==> src/rtl/wsp_tap_ctrl_if.sv <==
// Wrapper serial port signal bundle: TAP steering inputs, serial chain returns,
// and the decoded wrapper control / retimed serial outputs.
interface wsp_tap_ctrl_if;
    logic        tms;
    logic        wir_so;
    logic        wdr_so;
    logic        SelectWIR;
    logic        CaptureWR;
    logic        ShiftWR;
    logic        UpdateWR;
    logic        resetn;
    logic        wso;
    logic        wso_en;
    logic [3:0]  tap_state;
    logic [15:0] shift_count;

    modport slave (
        input  tms, wir_so, wdr_so,
        output SelectWIR, CaptureWR, ShiftWR, UpdateWR, resetn,
               wso, wso_en, tap_state, shift_count
    );

    modport master (
        output tms, wir_so, wdr_so,
        input  SelectWIR, CaptureWR, ShiftWR, UpdateWR, resetn,
               wso, wso_en, tap_state, shift_count
    );
endinterface

==> src/rtl/wsp_tap_ctrl.sv <==
// IEEE 1500 wrapper serial port controller: 1149.1-style TAP FSM on WRCK,
// Moore-decoded WIR controls, retimed WSO and a saturating shift counter.
//
// state | meaning
// TLR   F | test-logic-reset, resetn low      RTI   C | run-test/idle
// SELDR 7 | select DR column                  SELIR 4 | select IR column
// CAPDR 6 | capture DR                        CAPIR E | capture IR
// SHDR  2 | shift DR                          SHIR  A | shift IR
// EX1DR 1 | exit1 DR                          EX1IR 9 | exit1 IR
// PAUDR 3 | pause DR                          PAUIR B | pause IR
// EX2DR 0 | exit2 DR                          EX2IR 8 | exit2 IR
// UPDDR 5 | update DR                         UPDIR D | update IR
module wsp_tap_ctrl (
    input  logic            WRCK,
    input  logic            WRSTN,
    wsp_tap_ctrl_if.slave   bus
);

    typedef enum logic [3:0] {
        TLR   = 4'hF, RTI   = 4'hC,
        SELDR = 4'h7, CAPDR = 4'h6, SHDR  = 4'h2, EX1DR = 4'h1,
        PAUDR = 4'h3, EX2DR = 4'h0, UPDDR = 4'h5,
        SELIR = 4'h4, CAPIR = 4'hE, SHIR  = 4'hA, EX1IR = 4'h9,
        PAUIR = 4'hB, EX2IR = 4'h8, UPDIR = 4'hD
    } state_e;

    state_e      state_q, state_d;
    logic        wso_q, wso_d;
    logic        wso_en_q, wso_en_d;
    logic [15:0] cnt_q, cnt_d;
    logic        sel_wir, in_cap, in_shift, in_upd;

    always_ff @(posedge WRCK or negedge WRSTN) begin
        if (!WRSTN) begin
            state_q  <= TLR;
            wso_q    <= 1'b0;
            wso_en_q <= 1'b0;
            cnt_q    <= 16'd0;
        end else begin
            state_q  <= state_d;
            wso_q    <= wso_d;
            wso_en_q <= wso_en_d;
            cnt_q    <= cnt_d;
        end
    end

    always_comb begin
        state_d = state_q;
        unique case (state_q)
            TLR:   state_d = bus.tms ? TLR   : RTI;
            RTI:   state_d = bus.tms ? SELDR : RTI;
            SELDR: state_d = bus.tms ? SELIR : CAPDR;
            CAPDR: state_d = bus.tms ? EX1DR : SHDR;
            SHDR:  state_d = bus.tms ? EX1DR : SHDR;
            EX1DR: state_d = bus.tms ? UPDDR : PAUDR;
            PAUDR: state_d = bus.tms ? EX2DR : PAUDR;
            EX2DR: state_d = bus.tms ? UPDDR : SHDR;
            UPDDR: state_d = bus.tms ? SELDR : RTI;
            SELIR: state_d = bus.tms ? TLR   : CAPIR;
            CAPIR: state_d = bus.tms ? EX1IR : SHIR;
            SHIR:  state_d = bus.tms ? EX1IR : SHIR;
            EX1IR: state_d = bus.tms ? UPDIR : PAUIR;
            PAUIR: state_d = bus.tms ? EX2IR : PAUIR;
            EX2IR: state_d = bus.tms ? UPDIR : SHIR;
            UPDIR: state_d = bus.tms ? SELDR : RTI;
            default: state_d = TLR;
        endcase
    end

    // Controls decode only from the state register so tms cannot glitch them.
    always_comb begin
        sel_wir  = state_q inside {SELIR, CAPIR, SHIR, EX1IR, PAUIR, EX2IR, UPDIR};
        in_cap   = state_q inside {CAPDR, CAPIR};
        in_shift = state_q inside {SHDR, SHIR};
        in_upd   = state_q inside {UPDDR, UPDIR};
    end

    always_comb begin
        wso_d    = 1'b0;
        wso_en_d = 1'b0;
        cnt_d    = cnt_q;
        if (in_shift) begin
            wso_en_d = 1'b1;
            wso_d    = sel_wir ? bus.wir_so : bus.wdr_so;
        end
        if (in_cap) begin
            cnt_d = 16'd0;
        end else if (in_shift && (cnt_q != 16'hFFFF)) begin
            cnt_d = cnt_q + 16'd1;
        end
    end

    always_comb begin
        bus.SelectWIR   = sel_wir;
        bus.CaptureWR   = in_cap;
        bus.ShiftWR     = in_shift;
        bus.UpdateWR    = in_upd;
        bus.resetn      = (state_q != TLR);
        bus.wso         = wso_q;
        bus.wso_en      = wso_en_q;
        bus.tap_state   = state_q;
        bus.shift_count = cnt_q;
    end

endmodule
==> src/flat_wrapper.sv <==
// flat-port wrapper written by rule: the top's interface ports become plain ports
module wsp_tap_ctrl_flat 
  (WRCK, WRSTN, bus_tms, bus_wir_so, bus_wdr_so, bus_SelectWIR, bus_CaptureWR, bus_ShiftWR, bus_UpdateWR, bus_resetn, bus_wso, bus_wso_en, bus_tap_state, bus_shift_count);
  wsp_tap_ctrl_if bus_i ();
  input  logic WRCK;
  input  logic WRSTN;
  input wire logic [$bits(bus_i.tms)-1:0] bus_tms;
  input wire logic [$bits(bus_i.wir_so)-1:0] bus_wir_so;
  input wire logic [$bits(bus_i.wdr_so)-1:0] bus_wdr_so;
  output wire logic [$bits(bus_i.SelectWIR)-1:0] bus_SelectWIR;
  output wire logic [$bits(bus_i.CaptureWR)-1:0] bus_CaptureWR;
  output wire logic [$bits(bus_i.ShiftWR)-1:0] bus_ShiftWR;
  output wire logic [$bits(bus_i.UpdateWR)-1:0] bus_UpdateWR;
  output wire logic [$bits(bus_i.resetn)-1:0] bus_resetn;
  output wire logic [$bits(bus_i.wso)-1:0] bus_wso;
  output wire logic [$bits(bus_i.wso_en)-1:0] bus_wso_en;
  output wire logic [$bits(bus_i.tap_state)-1:0] bus_tap_state;
  output wire logic [$bits(bus_i.shift_count)-1:0] bus_shift_count;
  assign bus_i.tms = bus_tms;
  assign bus_i.wir_so = bus_wir_so;
  assign bus_i.wdr_so = bus_wdr_so;
  assign bus_SelectWIR = bus_i.SelectWIR;
  assign bus_CaptureWR = bus_i.CaptureWR;
  assign bus_ShiftWR = bus_i.ShiftWR;
  assign bus_UpdateWR = bus_i.UpdateWR;
  assign bus_resetn = bus_i.resetn;
  assign bus_wso = bus_i.wso;
  assign bus_wso_en = bus_i.wso_en;
  assign bus_tap_state = bus_i.tap_state;
  assign bus_shift_count = bus_i.shift_count;
  wsp_tap_ctrl u_core (.WRCK(WRCK), .WRSTN(WRSTN), .bus(bus_i));
endmodule
==> config.mk <==
export PLATFORM = ihp-sg13g2
export DESIGN_NAME = wsp_tap_ctrl_flat
export DESIGN_NICKNAME = d
export VERILOG_FILES = /design/src/rtl/wsp_tap_ctrl_if.sv /design/src/rtl/wsp_tap_ctrl.sv /design/src/flat_wrapper.sv
export SDC_FILE = /design/constraint.sdc
export NUM_CORES = 1
export LEC_CHECK = 0
export BUFFER_PORTS_ARGS = -buffer_cell sg13g2_buf_4
export CORE_MARGIN = 22
export CORE_UTILIZATION = 55
export CTS_CLUSTER_DIAMETER = 100
export DETAILED_ROUTE_END_ITERATION = 7
export PLACE_DENSITY = 0.82
export SYNTH_ARGS = -nofsm -noshare
export SYNTH_HDL_FRONTEND = slang
export SYNTH_SLANG_ARGS = --single-unit
==> constraint.sdc <==
create_clock -name WRCK -period 2 [get_ports WRCK]
set_input_delay 0.3 -clock WRCK [delete_from_list [all_inputs] [get_ports WRCK]]
set_output_delay 0.3 -clock WRCK [all_outputs]
set_load 0.01 [all_outputs]
==> run metrics, run 1 <==
fin cells around 200; TritonCTS Buffers 5; Hold Vio Cnt, Final 0; post-route setup TNS 0 ps; final instance area 2850 um^2; power density over the cells just over 500 nW/um^2; n_taps 0; Via density approximately 6.5; CTS Buffer Depth 2; Worst Clk Skew between 7 and 8 ps; Gates resized, CTS repair 0; unrepaired setup endpoints after global routing no; WP data arrival ~1300 ps; GRT Util Overall 0.0630; drt total wl 5.18 mm; largest net degree at the start of global routing 9; most common cell after layout, fill and taps aside buf_4; largest cells by area after synthesis dfrbpq_1 (47%), nand4_1 (7.1%), a21oi_1 (5.2%); Die Wd ~110 um; CP peak stage delay about 350 ps; initial DRC count between 100 and 150; CTS tree done; peak supply drop roughly 3200 uV; Post-DRT Antenna Nets 0; synthesized instance count around 150; initial core utilization 0.589; fin crit period 1550 ps; Antenna diodes 0; Post-Place Cells about 190; area leader, netlist dfrbpq_1; CTS HTree Levels 2; pre-CTS WS approximately 590 ps; DIE AREA around 12000 um^2; Slew Limit Fails 0; antenna violations before repair 0; status finished, final reports clean; MaxCap Viol Count 0; placed cell areas around 2800 um^2; area delta synth->final 24.3%; number of synthesized register bits 22; CP endpoint kind output pin; fin crit share 0.773; Core Footprint slightly below 4000 um^2; CTS root buf buf_2; Post-CTS Setup Bufs 0; mean area per synthesized cell ~15 um^2; Slowest cell on crit path nor2_1; share of layout cells above drive strength 1 0.187; sequential fraction of the synthesis area 0.471; setup ws final about 450 ps; Synth top area share 0.471; Max-slew headroom 0.854; Post-DP HPWL about 4 mm; post-synthesis cell area 2290 um^2; Routed WL per cell around 26 um; Worst EP required about 1700 ps; DRC 0; Clock Sinks 22; critical path class register to output pin; first-pass GRT wire length ~8.5 mm; Crit Path Max Fanout 8; Max Fclk approximately 650 MHz; cts hold-fix bufs 0; Skew-Pair Late Insertion Delay around 200 ps; Worst-path clk slew approximately 70 ps; number of port buffers 31; max-fanout violation count 0; via count ~1300; Worst-Margin Slew about 370 ps; nets 203; total gr overflow 0; vias in the first global route between 1000 and 1500; unique cell type count in the Yosys netlist 23; Synth Net Count 158; IO Pins 32; row count 16; GP Congestion a little over 0.5; CP Cell Sequence nand2b_1 > nor2_1 > buf_4; commonest non-fill, non-tap cells in the layout buf_4 (31), dfrbpq_1 (22), buf_1 (16); Setup crit start kind register; Ys Warns 1; die height about 110 um; P_leak around 83 nW; TritonRoute pass-1 iters 4; final count of negative-setup-slack endpoints 0; Hold Path Class input pin to register
power by group:
part	internal [mW]	switching [mW]	total, mW
clock	0.0531	0.0952	0.148
combinational	0.234	0.316	0.550
sequential	0.723	0.0511	0.774
worst max-delay path: cells and delay by family, from the launching register on:
kind,cells,cell delay [ps]
buffers and inverters,1,200
AND/OR/NAND/NOR,2,590
flip-flops,1,260
path summary, 6_finish.rpt:
kind,end,cells after the start,startpoint,slack [ps]
worst min register to register,u_core.bus.shift_count[12]$_DFFE_PN0P_,2,u_core.bus.shift_count[12]$_DFFE_PN0P_,330
min in group asynchronous,u_core.bus.shift_count[11]$_DFFE_PN0P_,1,WRSTN,320
max in group asynchronous,u_core.bus.wso$_DFF_PN0_,2,WRSTN,1390
worst max register to register,u_core.bus.shift_count[5]$_DFFE_PN0P_,4,u_core.bus.shift_count[5]$_DFFE_PN0P_,570
worst min-delay path,u_core.bus.tap_state[0]$_DFF_PN1_,2,bus_tms,260
worst max-delay path,bus_ShiftWR,3,u_core.bus.tap_state[1]$_DFF_PN1_,450
metrics by stage:
| step | hold WS [ps] | util | power [mW] |
|---|---|---|---|
| 6_report | 257 | 0.732 | 1.47 |
| 5_1_grt | 241 | 0.732 | 1.55 |
| 4_1_cts | 248 | 0.732 | 1.48 |
| 3_5_place_dp | 302 | 0.717 | 1.33 |
| 3_3_place_gp | 294 | 0.717 | 1.32 |
| 2_1_floorplan | 300 | - | 1.06 |
state kept, by name, summed over array words and instances, names as in the netlist:
name / flops
u_core.bus.shift_count: 16
u_core.bus.tap_state: 4
u_core.bus.wso: 1
u_core.bus.wso_en: 1
cells in the mapped netlist:
cell type   n
nor2b_1     2
and3_1      3
and2_1      3
nand2_1    14
a21o_1      3
and4_1      4
a22oi_1     2
nand2b_1    3
dfrbpq_1   22
nand4_1    15
a21oi_1    13
nor2_1     15
o21ai_1    11
mux2_1      1
nor3_1      5
nor4_1      3
inv_1       9
nand3_1    10
nor4_2      1
nand3b_1    2
a221oi_1    2
buf_1       9
or4_1       1
metal layers:
metal   routed length [um]  GRT usage
Metal2                2850      0.166
Metal4                 141    0.00161
Metal5                  32          0
Metal3                2160     0.0940
final cells by class:
cell class	count	area, um^2
Sequential cell	22	1080
Timing Repair Buffer	47	566
Inverter	9	49.0
Clock buffer	5	45.4
Fill cell	182	1040
Multi-Input combinational cell	113	1100
Clock inverter	2	10.9
kinds of logic after synthesis:
family / after synthesis / synth area share
AO/OA/AOI/OAI: 31 / 0.134
buffers and inverters: 18 / 0.0499
flip-flops: 22 / 0.471
multiplexers: 1 / 0.00792
AND/OR/NAND/NOR: 81 / 0.338
(Power assumes the default switching activity.)
==> run 2, diff against run 1 <==
--- a/config.mk
+++ b/config.mk
@@ -7,10 +7,10 @@
 export LEC_CHECK = 0
 export BUFFER_PORTS_ARGS = -buffer_cell sg13g2_buf_4
 export CORE_MARGIN = 22
-export CORE_UTILIZATION = 55
+export CORE_UTILIZATION = 54
 export CTS_CLUSTER_DIAMETER = 100
 export DETAILED_ROUTE_END_ITERATION = 7
-export PLACE_DENSITY = 0.82
+export PLACE_DENSITY = 0.81
 export SYNTH_ARGS = -nofsm -noshare
 export SYNTH_HDL_FRONTEND = slang
 export SYNTH_SLANG_ARGS = --single-unit
==> constraint.sdc (replaced) <==
create_clock -name WRCK -period 1.5 [get_ports WRCK]
set_input_delay 0.225 -clock WRCK [delete_from_list [all_inputs] [get_ports WRCK]]
set_output_delay 0.225 -clock WRCK [all_outputs]
set_load 0.01 [all_outputs]
==> run 2 against run 1 <==
  * Via count increased by 5.2%
  * Worst hold slack got worse by 93 ps
  * Design area increased by 0.64%
  * Wire length decreased by 0.60%
  * Largest power group unchanged
==> run metrics, run 2 (synthesized netlist as in run 1, its figures left out) <==
Hold Path Class input pin to register; Top delay family on crit path buffers and inverters; CP peak stage delay 200 ps (-150 ps); CP Cell Sequence buf_1 > buf_1 > nor2_1 > o21ai_1 > buf_4; CTS Buffer Depth 2 (unchanged); CP endpoint kind output pin; peak supply drop 7310 uV (+130%); TritonRoute pass-1 iters 4 (unchanged); placed cell areas 2810 um^2 (+0.52%); setup ws final 160 ps (-293 ps); fin crit share 0.893; Worst Clk Skew 9.59 ps (+1.65 ps); Core Footprint 4160 um^2 (+7.0%); commonest non-fill, non-tap cells in the layout buf_4 (31), dfrbpq_1 (22), buf_1 (18); fin crit period around 1300 ps; total gr overflow 0 (unchanged); Via density 6.78 (+4.1%); status finished, final reports clean; Skew-Pair Late Insertion Delay 210 ps (about the same); Antenna diodes 0 (unchanged); row count 17 (+1); largest net degree at the start of global routing 9 (unchanged); CTS root buf buf_2; DRC 0 (unchanged); GP Congestion 0.510 (-1.4%); Post-DP HPWL 3.93 mm (-4.0%); vias in the first global route 1360 (+3.0%); critical path class register to output pin; die height 109 um (+0.54%); Routed WL per cell 25.7 um (-1.6%); nets 205 (+0.99%); first-pass GRT wire length 8.71 mm (+2.7%); MaxCap Viol Count 0 (unchanged); final count of negative-setup-slack endpoints 0 (unchanged); DIE AREA 11900 um^2 (+1.1%); Max Fclk ~750 MHz; n_taps 0 (unchanged); fillers 205 (+13%); post-route setup TNS 0 ps (unchanged); TritonCTS Buffers 5 (unchanged); initial core utilization 0.550 (-0.0387); Die Wd 109 um (+0.54%); P_leak 97.8 nW (+17%); hold_ws 164 ps (-92.6 ps); via count 1355 (+5.2%); Crit Path Max Fanout 8 (unchanged); WP data arrival 1110 ps (-140 ps); antenna violations before repair 0 (unchanged); Worst-path clk slew 70 ps (about the same); most common cell after layout, fill and taps aside buf_4; final instance area 2860 um^2 (+0.64%); pre-CTS WS 237 ps (-358 ps); Slowest cell on crit path dfrbpq_1; CTS HTree Levels 2 (unchanged); area delta synth->final 25.1%; CTS tree done; max reg flops 16 (unchanged); initial DRC count 158 (+21%); Setup crit start kind register; GRT Util Overall 0.0644 (+0.00142); drt total wl 5.15 mm (-0.60%); IO Pins 32 (unchanged); Power Total 1.98 mW (+34%); number of port buffers 31 (unchanged); Max-slew headroom 0.886 (+0.0318); Clock Sinks 22 (unchanged); max-fanout violation count 0 (unchanged); Slew Limit Fails 0 (unchanged); Post-DRT Antenna Nets 0 (unchanged); share of layout cells above drive strength 1 0.190 (+0.00313); crit-path most repeated cell buf_1; Worst EP required 1270 ps (-430 ps); crit path buf inv count 3 (+2); Hold Vio Cnt, Final 0 (unchanged); Worst-Margin Slew 286 ps (-79.6 ps); power density over the cells 690 nW/um^2 (+33%); unrepaired setup endpoints after global routing no; Post-CTS Setup Bufs 0 (unchanged)
run 2: report_power, final:
part           switching, mW  internal, mW  total [mW]
registers             0.0804         0.963        1.04
clock network          0.134        0.0709       0.205
logic                  0.414         0.314       0.728
run 2: final cells by class:
| class | instances | area (um^2) | share of cell area |
|---|---|---|---|
| clock inverters | 2 | 10.9 | 0.00380 |
| repair buffers | 49 | 581 | 0.203 |
| clock buffers | 5 | 45.4 | 0.0158 |
| multi-input cells | 113 | 1100 | 0.384 |
| flip-flops and latches | 22 | 1080 | 0.376 |
| inverters | 9 | 49.0 | 0.0171 |
run 2: final timing paths:
check                                                    endpoint                                   from  cells after the start  slack [ps]
setup / recovery                                    bus_SelectWIR      u_core.bus.tap_state[2]$_DFF_PN1_                      5         160
hold / removal                  u_core.bus.tap_state[0]$_DFF_PN1_                                bus_tms                      2         160
setup reg to reg           u_core.bus.shift_count[14]$_DFFE_PN0P_  u_core.bus.shift_count[9]$_DFFE_PN0P_                      5         160
hold reg to reg             u_core.bus.shift_count[6]$_DFFE_PN0P_  u_core.bus.shift_count[6]$_DFFE_PN0P_                      2         310
max in group asynchronous   u_core.bus.shift_count[0]$_DFFE_PN0P_                                  WRSTN                      2         970
min in group asynchronous  u_core.bus.shift_count[14]$_DFFE_PN0P_                                  WRSTN                      1         230
run 2: what timing repair did:
item                       CTS  global route
gates resized for setup      0             1
hold endpoints to repair     0             0
hold buffers                 0             0
setup endpoints to repair    0             1
run 2: layer usage:
layer / vias to the layer above / GRT usage / wire length [um]
Metal5: - / 0 / 33
Metal2: 635 / 0.174 / 2630
Metal4: 4 / 0 / 247
Metal3: 50 / 0.0940 / 2240
Metal1: 666 / - / -
run 2: through the flow:
step	utilization	cells
6_report	0.688	200
5_1_grt	0.688	200
4_1_cts	0.687	200
3_5_place_dp	0.674	193
3_3_place_gp	0.674	193
2_1_floorplan	-	153
